## config.mk

```make
export PLATFORM = asap7
export DESIGN_NAME = channel_arbiter
export DESIGN_NICKNAME = d
export VERILOG_FILES = /design/src/rtl/channel_arbiter_pkg.sv /design/src/rtl/channel_arbiter_rr_picker.sv /design/src/rtl/channel_arbiter.sv
export SDC_FILE = /design/constraint.sdc
export NUM_CORES = 1
export LEC_CHECK = 0
export BUFFER_PORTS_ARGS = -buffer_cell BUFx4_ASAP7_75t_R
export CORE_MARGIN = 3
export CORE_UTILIZATION = 49
export CORNER = TC
export CTS_CLUSTER_SIZE = 8
export DETAILED_ROUTE_END_ITERATION = 12
export PLACE_DENSITY = 0.86
export SLEW_MARGIN = 20
export SYNTH_ARGS = -nofsm -noshare
export SYNTH_HDL_FRONTEND = slang
export SYNTH_SLANG_ARGS = --single-unit
```

## constraint.sdc

```tcl
# times in ps, capacitances in fF
create_clock -name clk -period 300 [get_ports clk]
set_input_delay 30 -clock clk [delete_from_list [all_inputs] [get_ports clk]]
set_output_delay 30 -clock clk [all_outputs]
set_load 1 [all_outputs]
```

## src/rtl/channel_arbiter_pkg.sv

```systemverilog
// Shared types for the round-robin channel arbiter: FSM sections and
// the largest supported producer count.
package channel_arbiter_types;

  typedef enum logic [1:0] {
    section_idle,
    section_read,
    section_write
  } Sections;

  localparam int MAX_REQ = 8;

endpackage

```

## src/rtl/channel_arbiter_rr_picker.sv

```systemverilog
// Combinational round-robin picker: first set request bit searching
// upward from last_grant+1, wrapping modulo NUM_REQ.
module rr_picker #(
  parameter int NUM_REQ = 4,
  parameter int ID_W    = $clog2(NUM_REQ)
) (
  input  logic [NUM_REQ-1:0] req,
  input  logic [ID_W-1:0]    last_grant,
  output logic               valid,
  output logic [ID_W-1:0]    grant
);

  logic [ID_W-1:0] cand;

  always_comb begin
    // NOTE: every output gets a default before the search so no path
    // through the loop leaves a value unassigned, which would infer a latch.
    valid = 1'b0;
    grant = '0;
    cand  = '0;
    for (int i = 1; i <= NUM_REQ; i++) begin
      cand = ID_W'((int'(last_grant) + i) % NUM_REQ);
      if (!valid && req[cand]) begin
        valid = 1'b1;
        grant = cand;
      end
    end
  end

endmodule

```

## src/rtl/channel_arbiter.sv

```systemverilog
// Round-robin arbiter forwarding one word at a time from NUM_REQ blocking
// producer ports to a single consumer, tagged with the producer index.
module channel_arbiter
  import channel_arbiter_types::*;
#(
  parameter int NUM_REQ = 4,
  parameter int ID_W    = $clog2(NUM_REQ)
) (
  input  logic                clk,
  input  logic                rst,
  input  logic signed [31:0]  req_in [NUM_REQ],
  input  logic [NUM_REQ-1:0]  req_in_sync,
  output logic [NUM_REQ-1:0]  req_in_notify,
  output logic signed [31:0]  arb_out,
  output logic [ID_W-1:0]     arb_out_id,
  input  logic                arb_out_sync,
  output logic                arb_out_notify
);

  Sections         section;
  logic [ID_W-1:0] grant;
  logic [ID_W-1:0] last_grant;
  logic            pick_valid;
  logic [ID_W-1:0] pick_grant;

  rr_picker #(
    .NUM_REQ (NUM_REQ),
    .ID_W    (ID_W)
  ) u_picker (
    .req        (req_in_sync),
    .last_grant (last_grant),
    .valid      (pick_valid),
    .grant      (pick_grant)
  );

  // last_grant resets to the top index so producer 0 wins first.
  always_ff @(posedge clk or negedge rst) begin
    if (!rst) begin
      section        <= section_idle;
      grant          <= '0;
      last_grant     <= ID_W'(NUM_REQ - 1);
      req_in_notify  <= '0;
      arb_out        <= '0;
      arb_out_id     <= '0;
      arb_out_notify <= 1'b0;
    end else begin
      // NOTE: non-blocking assignments keep every register updating from
      // the pre-edge values, so ordering inside this block does not matter.
      case (section)
        section_idle: begin
          if (pick_valid) begin
            grant         <= pick_grant;
            req_in_notify <= NUM_REQ'(1) << pick_grant;
            section       <= section_read;
          end
        end
        section_read: begin
          // A withdrawn producer keeps its grant; no re-arbitration here.
          if (req_in_sync[grant]) begin
            arb_out        <= req_in[grant];
            arb_out_id     <= grant;
            req_in_notify  <= '0;
            arb_out_notify <= 1'b1;
            section        <= section_write;
          end
        end
        section_write: begin
          if (arb_out_sync) begin
            arb_out_notify <= 1'b0;
            last_grant     <= grant;
            section        <= section_idle;
          end
        end
        default: section <= section_idle;
      endcase
    end
  end

endmodule

```

==> results of run 1 <==
-- kinds of logic after synthesis --
| kind of cell | Yosys count |
|---|---|
| buf+inv | 77 |
| flops | 45 |
| other cells | 1 |
| compound gates | 154 |
| simple gates | 119 |
-- what timing repair did --
item / CTS / global route
setup buffers: 0 / 2
endpoints found under the setup margin: 0 / 32
hold endpoints to repair: 44 / 3
hold buffers: 2 / 1
-- final cells by class --
| cell class | count | area [um^2] | area share (%) |
|---|---|---|---|
| Multi-Input combinational cell | 273 | 26.1 | 37.6 |
| Timing Repair Buffer | 191 | 19.4 | 28.0 |
| Sequential cell | 45 | 17.1 | 24.6 |
| Inverter | 47 | 2.14 | 3.09 |
| Tap cell | 70 | 2.04 | 2.94 |
| Tie cell | 45 | 1.97 | 2.84 |
| Clock buffer | 7 | 0.612 | 0.883 |
-- registers in the layout, summed over array words and instances, names as in the netlist --
| register | cells |
|---|---|
| grant | 2 |
| last_grant | 2 |
| arb_out | 32 |
| arb_out_id | 2 |
| section | 2 |
| arb_out_notify | 1 |
| req_in_notify | 4 |
-- cell usage after synthesis --
cell / count / share of area (%)
AND2x2: 64 / 12
AND3x1: 2 / 0.36
AND5x1: 4 / 0.97
AO21x1: 74 / 13
AO21x2: 29 / 6.1
AO221x1: 2 / 0.61
AOI211x1: 1 / 0.36
AOI21x1: 4 / 0.97
BUFx2: 20 / 3.0
BUFx3: 1 / 0.18
BUFx4f: 1 / 0.24
BUFx6f: 8 / 2.4
DFFASRHQNx1: 45 / 35
INVx1: 45 / 4.1
INVx3: 1 / 0.15
INVx4: 1 / 0.18
NAND2x1: 6 / 1.1
NAND2x2: 1 / 0.30
NOR2x1: 4 / 0.73
NOR3x1: 1 / 0.33
OA211x2: 35 / 8.5
OA21x2: 6 / 1.3
OAI21x1: 3 / 0.73
OR2x2: 32 / 5.8
OR3x1: 4 / 0.73
OR4x1: 1 / 0.21
TIEHIx1: 1 / 0.091
-- layer usage --
metal | up-vias | GRT usage, %
M7 | - | 0
M6 | 0 | 0
M5 | 0 | 4.69
M4 | 86 | 7.43
M3 | 320 | 12.4
M2 | 2262 | 13.3
M1 | 1702 | -
-- layout by cell type (no fill, tap or decap), drive strengths merged, types with 4 or more instances in the layout --
cell type,n
AO21,103
OA21,6
TIEHI,45
AOI21,4
AND5,4
DFFASRHQN,45
INV,47
NAND2,7
BUF,198
OA211,35
OR3,4
NOR2,4
OR2,32
AND2,64
-- critical path, delay by kind of cell (launching register included) --
kind	cells	cell delay, ps
AOI/OAI and AO/OA	4	131
buffers and inverters	2	70
DFF	1	67
and+or+nand+nor	1	11
-- power by group through the flow --
stage | clock network (mW) | logic [mW] | registers, mW
3_3_place_gp | 0 | 0.946 | 0.340
3_5_place_dp | 0 | 0.957 | 0.341
6_report | 0.0855 | 0.967 | 0.331
4_1_cts | 0.0866 | 0.961 | 0.335
2_1_floorplan | 0 | 0.751 | 0.332
5_1_grt | 0.0923 | 1.02 | 0.336
-- through the flow --
step | instance area, um^2 | hold slack [ps] | cells
3_5_place_dp | 68.2 | 54.7 | 665
3_3_place_gp | 68.2 | 55.1 | 665
6_report | 69.3 | 16.8 | 678
4_1_cts | 68.9 | 2.63 | 674
2_1_floorplan | 50.1 | 3.33 | 440
5_1_grt | 69.3 | 11.6 | 678
-- final timing paths --
kind                                             from                          to  slack [ps]  cells after the start
max in group asynchronous                         rst   last_grant[1]$_DFFE_PN1P_         222                      3
min                                      arb_out_sync      section[1]$_DFFE_PN0P_          17                      4
max reg2reg                      grant[0]$_DFFE_PN0P_      arb_out[5]$_DFFE_PN0P_          11                      7
max                              grant[0]$_DFFE_PN0P_      arb_out[5]$_DFFE_PN0P_          11                      7
min reg2reg                arb_out_notify$_DFFE_PN0P_  arb_out_notify$_DFFE_PN0P_          56                      1
min in group asynchronous                         rst      arb_out[8]$_DFFE_PN0P_          17                      3
==> impl_summary.log, run 1 <==
[metrics] ordered list of cells on the worst path: BUFx6f -> NOR2x1 -> AO21x2 -> AOI211x1 -> BUFx3 -> OA211x2 -> AO21x2
[metrics] number of cells produced by synthesis: 396
[metrics] Hold WC Path Type: in -> reg
[metrics] total count of hold-check failures in the final report: 0
[metrics] part of the cycle the worst path needs: 96.4%
[metrics] initial core utilization: 51.6%
[metrics] clock latency on the worst-skew pair: 55 ps
[metrics] core box area: 93.4 um^2
[metrics] cell seen most often among critical-path stages: AO21x2
[metrics] total standard cell area after synthesis: 48.1 um^2
[metrics] Max Cap Viol: 0
[metrics] placer's final routability congestion estimate: 0.557
[metrics] I/O Pins: 174
[metrics] M4 WL: 367 um
[metrics] count of instances resized after the clock tree is built: 0
[metrics] share of layout cells above drive strength 1: 60.5%
[metrics] maximum buffer depth of the clock tree: 2
[metrics] number of nets in the final layout: 743
[metrics] TritonRoute pass-1 iters: 4
[metrics] final core utilization: 74.2%
[metrics] Seq cells post-synth: 45
[metrics] chip height: 15.9 um
[metrics] final count of pins violating max slew: 0
[metrics] fraction of the mapped netlist area in adder cells: 0%
[metrics] post-synthesis average cell area: 0.122 um^2
[metrics] detailed-routing wirelength on M2: 458 um
[metrics] status: finished clean
[metrics] CP Data Arrival Time: 342 ps
[metrics] antenna-violating nets left: 0
[metrics] die area: 253 um^2
[metrics] delay of the slowest cell on the worst path: 67 ps
[metrics] HPWL Detailed: 1320 um
[metrics] clock root buffer: BUFx2
[metrics] residual overflow from global routing: 0
[metrics] leakage power summed over all cells: 59.1 nW
[metrics] clock network fraction of design power: 6.2%
[metrics] final total negative setup slack: 0 ps
[metrics] combinational family with the most area after synthesis: compound AO/OA/AOI/OAI gates
[metrics] Sink Count: 45
[metrics] global-route usage over all layers: 7.52%
[metrics] RSZ-0062 raised after global routing: no
[metrics] count of distinct cell types in the synthesized netlist: 27
[metrics] measured slew at the worst slew-check pin: 113 ps
[metrics] pin count of the biggest net entering global routing: 46
[metrics] depth of the CTS H-tree: 2
[metrics] Critical Path Fanout Max: 24
[metrics] Final Skew: 5.56 ps
[metrics] VDD IR max: 6.31 mV
[metrics] clock transition at the registers of the reported paths: 39 ps
[metrics] kind of critical path: reg -> reg
[metrics] clock buffers created by TritonCTS: 5
[metrics] Peak Freq: 3.46 GHz
[metrics] slack of the critical path: 10.7 ps
[metrics] final setup violation count: 0
[metrics] sequential fraction of the synthesis area: 35.4%
[metrics] synthesized-area fraction occupied by xor and xnor cells: 0%
[metrics] violation count after the first detailed-route iteration: 100
[metrics] worst-path cell with the longest stage delay: DFFASRHQNx1
[metrics] count of input and output buffers: 173
[metrics] worst slack at placement: 8.30 ps
[metrics] via count of the first global-routing pass: 4259
[metrics] TritonCTS clock tree: built
[metrics] Total Power Consumption: 1.38 mW
[metrics] type of destination of the critical path: register
[metrics] net switching power: 498 uW
[metrics] WL/cell: 2.38 um
[metrics] die width: 15.9 um
[metrics] switching share of power: 36.0%
[metrics] fin crit period: 289 ps
[metrics] top routing layer in use: M5
[metrics] number of placement rows: 35
[metrics] power share of the sequential group: 23.9%
[metrics] Pwr Density: 20000 mW/mm^2
[metrics] drc violations: 0
[metrics] fill count: 501
[metrics] Combinational Power Share: 69.9%
[metrics] post-synthesis share of cell area spent on and, or, nand and nor gates: 22.2%
[metrics] Slew Limit Headroom: 64.8%
[metrics] mean number of vias per cell: 6.45
[metrics] critical path required time: 352 ps
[metrics] number of antenna diodes: 0
[metrics] internal cell power: 885 uW
[metrics] Ys Warns: 1
[metrics] P&R area growth vs syn: 44.0%
[metrics] Routed WL: 1610 um
[metrics] M3 wire len: 616 um
[metrics] global-route wire length before repair: 2380 um
[metrics] number of vias after detailed routing: 4370
[metrics] fraction of the mapped netlist area in compound gates: 32.0%
[metrics] Startpoint Class: register
(Power assumes the default switching activity.)
==> run 2: changes to the inputs <==
Settings changed: CELL_PAD_IN_SITES_DETAIL_PLACEMENT set to 0, CELL_PAD_IN_SITES_GLOBAL_PLACEMENT set to 2, CORE_UTILIZATION 49 to 29.
==> run 2 against run 1 <==
Compared with the run above: critical path depth stayed put; wire length is 3.2% higher; global-route usage is 2.0 points lower; utilization is 30 points lower; total power is 1.8% higher; non-clock buffer count is 4 lower; via count is 2.8% lower; sequential share of layout area is 0.26 points lower; clock skew is 1.2 ps lower; register-to-register slack hardly changed; highest routed layer unchanged.
==> impl_summary.log, run 2 (synthesis results as in run 1) <==
[metrics] P&R area growth vs syn: 45.5%
[metrics] number of vias after detailed routing: 4248 (-2.8%)
[metrics] Peak Freq: 3.45 GHz (-0.31%)
[metrics] clock root buffer: BUFx4
[metrics] status: finished clean
[metrics] residual overflow from global routing: 0 (unchanged)
[metrics] WL/cell: 2.39 um (+0.41%)
[metrics] VDD IR max: 4.25 mV (-33%)
[metrics] type of destination of the critical path: register
[metrics] leading cell type in the layout, fill and taps excluded: BUFx4
[metrics] number of setup buffers added after CTS: 0 (unchanged)
[metrics] clock latency on the worst-skew pair: 59 ps (+4 ps)
[metrics] die width: 18.9 um (+19%)
[metrics] kind of critical path: reg -> reg
[metrics] Routed WL: 1670 um (+3.2%)
[metrics] max FFs per register: 32 (unchanged)
[metrics] clock buffers created by TritonCTS: 5 (unchanged)
[metrics] CP Data Arrival Time: 346 ps (+5 ps)
[metrics] measured slew at the worst slew-check pin: 124 ps (+11.3 ps)
[metrics] Worst R2R Setup Slack: 10 ps (about the same)
[metrics] TritonCTS clock tree: built
[metrics] Startpoint Class: register
[metrics] Reg area: 17.1 um^2 (unchanged)
[metrics] I/O Pins: 174 (unchanged)
[metrics] fin crit period: 290 ps (+0.909 ps)
[metrics] Slew Limit Headroom: 61.2% (-3.5 points)
[metrics] initial core utilization: 30.2% (-21 points)
[metrics] via count of the first global-routing pass: 4143 (-2.7%)
[metrics] final setup violation count: 0 (unchanged)
[metrics] RSZ-0062 raised after global routing: no
[metrics] most frequent cells in the layout: BUFx4 (178), AO21x1 (74), AND2x2 (64)
[metrics] final count of pins violating max slew: 0 (unchanged)
[metrics] drc violations: 0 (unchanged)
[metrics] critical path required time: 356 ps (+4 ps)
[metrics] worst reg2reg path startpoint: grant[0]$_DFFE_PN0P_
[metrics] Final Skew: 4.37 ps (-1.18 ps)
[metrics] fill count: 887 (+77%)
[metrics] slack of the critical path: 9.79 ps (-0.909 ps)
[metrics] number of antenna diodes: 0 (unchanged)
[metrics] largest register by flop count: arb_out
[metrics] cell depth of the worst flop-to-flop path: 7 (unchanged)
[metrics] die area: 357 um^2 (+41%)
[metrics] Hold WC Path Type: in -> async
[metrics] footprint of the multi-input gates: 26.1 um^2 (unchanged)
[metrics] Critical Path Fanout Max: 20 (-17%)
[metrics] clock transition at the registers of the reported paths: 25 ps (-13 ps)
[metrics] top routing layer in use: M5
[metrics] maximum buffer depth of the clock tree: 2 (unchanged)
[metrics] antenna-violating nets left: 0 (unchanged)
[metrics] detailed-routing wirelength on M2: 533 um (+16%)
[metrics] chip height: 18.9 um (+19%)
[metrics] total count of hold-check failures in the final report: 0 (unchanged)
[metrics] Max Cap Viol: 0 (unchanged)
[metrics] worst slack at placement: 8.12 ps (-0.179 ps)
[metrics] Sink Count: 45 (unchanged)
[metrics] M3 wire len: 629 um (+2.1%)
[metrics] mean number of vias per cell: 6.09 (-5.4%)
[metrics] number of nets in the final layout: 739 (-0.54%)
[metrics] final total negative setup slack: 0 ps (unchanged)
[metrics] depth of the CTS H-tree: 2 (unchanged)
[metrics] share of layout cells above drive strength 1: 60.3% (-0.20 points)
[metrics] global-route usage over all layers: 5.51% (-2.0 points)
[metrics] biggest registers after layout: arb_out: 32 flops, req_in_notify: 4 flops
[metrics] placer's final routability congestion estimate: 0.526 (-5.4%)
[metrics] violation count after the first detailed-route iteration: 83 (-17%)
[metrics] M4 WL: 298 um (-19%)
[metrics] leakage power summed over all cells: 59.5 nW (+0.60%)
[metrics] part of the cycle the worst path needs: 96.7% (+0.30 points)
[metrics] global-route wire length before repair: 2450 um (+2.9%)
[metrics] Pwr Density: 20100 mW/mm^2 (+0.73%)
[metrics] number of placement rows: 46 (+31%)
[metrics] core box area: 160 um^2 (+71%)
[metrics] HPWL Detailed: 1380 um (+5.1%)
[metrics] count of input and output buffers: 173 (unchanged)
[metrics] pin count of the biggest net entering global routing: 46 (unchanged)
[metrics] TritonRoute pass-1 iters: 4 (unchanged)
[metrics] worst r2r dst: arb_out[27]$_DFFE_PN0P_
==> run 2: stage by stage <==
| stage | std cells | util [%] | power (mW) | hold slack [ps] | instance area [um^2] |
|---|---|---|---|---|---|
| detailed placement | 687 | 43.1 | 1.31 | 56.9 | 68.9 |
| CTS | 696 | 43.8 | 1.43 | 0.305 | 69.9 |
| global placement | 687 | 43.1 | 1.30 | 56.8 | 68.9 |
| finish | 697 | 43.9 | 1.41 | 1.66 | 70.1 |
| global route | 697 | 43.9 | 1.48 | 4.53 | 70.1 |
| floorplan | 440 | - | 1.08 | 3.33 | 50.1 |
==> run 2: how the worst max path moves through the flow <==
stage                     slack (ps)                       to                 start
after CTS                          5  arb_out[14]$_DFFE_PN0P_  grant[0]$_DFFE_PN0P_
after global placement            12   arb_out[4]$_DFFE_PN0P_  grant[0]$_DFFE_PN0P_
after detailed placement           8   arb_out[1]$_DFFE_PN0P_  grant[0]$_DFFE_PN0P_
after global routing               3  arb_out[20]$_DFFE_PN0P_  grant[0]$_DFFE_PN0P_
after floorplan                   14   arb_out[1]$_DFFE_PN0P_  grant[0]$_DFFE_PN0P_
final                             10  arb_out[27]$_DFFE_PN0P_  grant[0]$_DFFE_PN0P_
==> run 2: critical path: stages (launching register included) <==
cell and delay, ps:
DFFASRHQNx1 86, BUFx6f 36, BUFx3 31, AND2x2 25, AO21x1 21, OR2x2 22, OA211x2 35, AO21x2 25
==> run 2: power by group <==
group	total, mW	leakage (nW)	switching [mW]	internal, mW
sequential	0.335	7.70	0.0345	0.300
combinational	0.954	50.5	0.405	0.549
clock	0.119	1.28	0.0579	0.0614
==> run 2: routing by layer <==
metal	up-vias	global-route usage [%]
M1	1695	-
M2	2181	9.81
M3	270	8.70
M4	102	4.93
M5	0	4.32
M6	0	0
M7	-	0
==> run 2: layout make-up <==
cell class / count / area share, %
inverter: 47 / 3.08
sequential: 45 / 24.3
multi-input combinational: 273 / 37.2
tie: 45 / 2.81
clock buffer: 8 / 1.42
timing repair buffer: 187 / 27.3
tap: 92 / 3.83
==> run 2: what timing repair did <==
item | 4_1_cts | 5_1_grt
hold buffers | 1 | 1
endpoints found under the setup margin | 0 | 29
resized for setup | 0 | 3
hold endpoints to repair | 43 | 1
==> run 3: changes to the inputs <==
Settings changed: CORE_MARGIN 3 to 0.5.
==> run 3 against run 2 <==
Compared with the run above: the flow now finishes with violations (hold timing); largest cell class unchanged; critical path type unchanged; clock skew fell by 1.4 ps; combinational power rose by 2.2%; register-to-register slack barely moved; utilization fell by 0.62 points.
==> impl_summary.log, run 3 (synthesis results as in run 1) <==
[metrics] status: finished, violations left
[metrics] violations in the final reports: hold timing
[metrics] number of placement rows: 47 (+2.2%)
[metrics] TritonRoute pass-1 iters: 2 (-2)
[metrics] Startpoint Class: register
[metrics] clock latency on the worst-skew pair: 58 ps (about the same)
[metrics] slack of the critical path: 9.48 ps (-0.308 ps)
[metrics] kind of critical path: reg -> reg
[metrics] Max Cap Viol: 0 (unchanged)
[metrics] Pwr Density: 20100 mW/mm^2 (-0.24%)
[metrics] Peak Freq: 3.44 GHz (-0.11%)
[metrics] die area: 193 um^2 (-46%)
[metrics] chip height: 13.9 um (-26%)
[metrics] Routed WL: 1340 um (-20%)
[metrics] maximum buffer depth of the clock tree: 2 (unchanged)
[metrics] fill count: 904 (+1.9%)
[metrics] critical path required time: 355 ps (about the same)
[metrics] RSZ-0062 raised after global routing: yes
[metrics] drc violations: 0 (unchanged)
[metrics] via count of the first global-routing pass: 4458 (+7.6%)
[metrics] Final Non-Filler Cells: 700 (+0.43%)
[metrics] Reg area: 17.1 um^2 (unchanged)
[metrics] total count of hold-check failures in the final report: 1 (+1)
[metrics] clock transition at the registers of the reported paths: 25 ps (about the same)
[metrics] CP Data Arrival Time: 346 ps (about the same)
[metrics] count of input and output buffers: 173 (unchanged)
[metrics] worst slack at placement: -2.49 ps (-10.6 ps)
[metrics] core box area: 162 um^2 (+1.7%)
[metrics] VDD IR max: 4.18 mV (-1.7%)
[metrics] part of the cycle the worst path needs: 96.8% (+0.10 points)
[metrics] leakage power summed over all cells: 59.9 nW (+0.65%)
[metrics] number of nets in the final layout: 741 (+0.27%)
[metrics] violation count after the first detailed-route iteration: 67 (-19%)
[metrics] measured slew at the worst slew-check pin: 133 ps (+8.71 ps)
[metrics] final setup violation count: 0 (unchanged)
[metrics] leading cell type in the layout, fill and taps excluded: BUFx4
[metrics] Critical Path Fanout Max: 21 (+5.0%)
[metrics] placer's final routability congestion estimate: 0.553 (+5.1%)
[metrics] Sink Count: 45 (unchanged)
[metrics] antenna-violating nets left: 0 (unchanged)
[metrics] P&R area growth vs syn: 46.0%
[metrics] Total Power Consumption: 1.41 mW (about the same)
[metrics] mean number of vias per cell: 6.37 (+4.5%)
[metrics] clock root buffer: BUFx4
[metrics] biggest registers after layout: arb_out: 32 flops, req_in_notify: 4 flops
[metrics] global-route wire length before repair: 2090 um (-14%)
[metrics] most frequent cells in the layout: BUFx4 (178), AO21x1 (74), AND2x2 (64)
[metrics] TritonCTS clock tree: built
[metrics] pin count of the biggest net entering global routing: 46 (unchanged)
[metrics] I/O Pins: 174 (unchanged)
[metrics] fin crit period: 291 ps (+0.308 ps)
[metrics] Slew Limit Headroom: 58.5% (-2.7 points)
[metrics] number of vias after detailed routing: 4458 (+4.9%)
[metrics] WHS: -0.633 ps (-2.29 ps)
[metrics] final count of pins violating max slew: 0 (unchanged)
[metrics] residual overflow from global routing: 0 (unchanged)
[metrics] clock buffers created by TritonCTS: 5 (unchanged)
[metrics] footprint of the multi-input gates: 26.1 um^2 (unchanged)
[metrics] HPWL Detailed: 969 um (-30%)
[metrics] largest register by flop count: arb_out
[metrics] total instance count after detailed placement: 690 (+0.44%)
[metrics] Final Skew: 2.94 ps (-1.43 ps)
[metrics] initial core utilization: 29.6% (-0.52 points)
[metrics] WL/cell: 1.91 um (-20%)
[metrics] die width: 13.9 um (-26%)
[metrics] max FFs per register: 32 (unchanged)
[metrics] depth of the CTS H-tree: 2 (unchanged)
[metrics] global-route usage over all layers: 8.51% (+3.0 points)
[metrics] Hold WC Path Type: in -> async
[metrics] share of layout cells above drive strength 1: 60.4% (+0.065 points)
[metrics] number of antenna diodes: 0 (unchanged)
[metrics] type of destination of the critical path: register
-- run 3: final timing paths --
kind                       cells after the start  slack (ps)                  startpoint                    endpoint
max                                            7           9        grant[0]$_DFFE_PN0P_     arb_out[19]$_DFFE_PN0P_
min                                            2        -0.6                         rst     arb_out[28]$_DFFE_PN0P_
max reg2reg                                    7           9        grant[0]$_DFFE_PN0P_     arb_out[19]$_DFFE_PN0P_
min reg2reg                                    1          57  arb_out_notify$_DFFE_PN0P_  arb_out_notify$_DFFE_PN0P_
max in group asynchronous                      2         225                         rst   last_grant[0]$_DFFE_PN1P_
min in group clk                               4          17                arb_out_sync      section[1]$_DFFE_PN0P_
-- run 3: cell type report --
cell class,count,area share (%)
multi-input combinational,273,37.1
timing repair buffer,189,27.8
sequential,45,24.3
tap,94,3.90
inverter,47,3.05
tie,45,2.80
clock buffer,7,1.08
-- run 3: timing repair --
action | 4_1_cts | 5_1_grt
hold buffers | 2 | 0
setup buffers | 1 | 0
endpoints found under the setup margin | 13 | 24
resized for setup | 0 | 6
endpoints found under the hold margin | 44 | 0
-- run 3: layer usage --
layer | track usage, % | wire, um | vias to the layer above
M7 | 0 | 0 | -
M6 | 0 | 0 | 0
M2 | 19.6 | 529 | 2340
M5 | 3.30 | 74 | 0
M4 | 2.67 | 143 | 106
M3 | 16.2 | 590 | 314
M1 | - | - | 1698
-- run 3: per-stage QoR --
step	area (um^2)	TNS (ps)	util, %
finish	70.3	0	43.3
global route	70.3	-0.163	43.3
CTS	70.1	0	43.1
detailed placement	69.0	-15.7	42.5
global placement	69.0	0	42.5
floorplan	50.1	0	-
-- run 3: critical path: stages (launching register included) --
cell,delay (ps)
DFFASRHQNx1,77
BUFx6f,28
NOR2x1,11
AO21x2,21
AOI211x1,40
BUFx6f,40
OA211x2,42
AO21x2,26
-- run 3: power breakdown --
part | leakage [nW] | switching (mW) | internal (mW)
combinational | 51.2 | 0.411 | 0.564
sequential | 7.70 | 0.0336 | 0.300
clock | 0.904 | 0.0560 | 0.0447
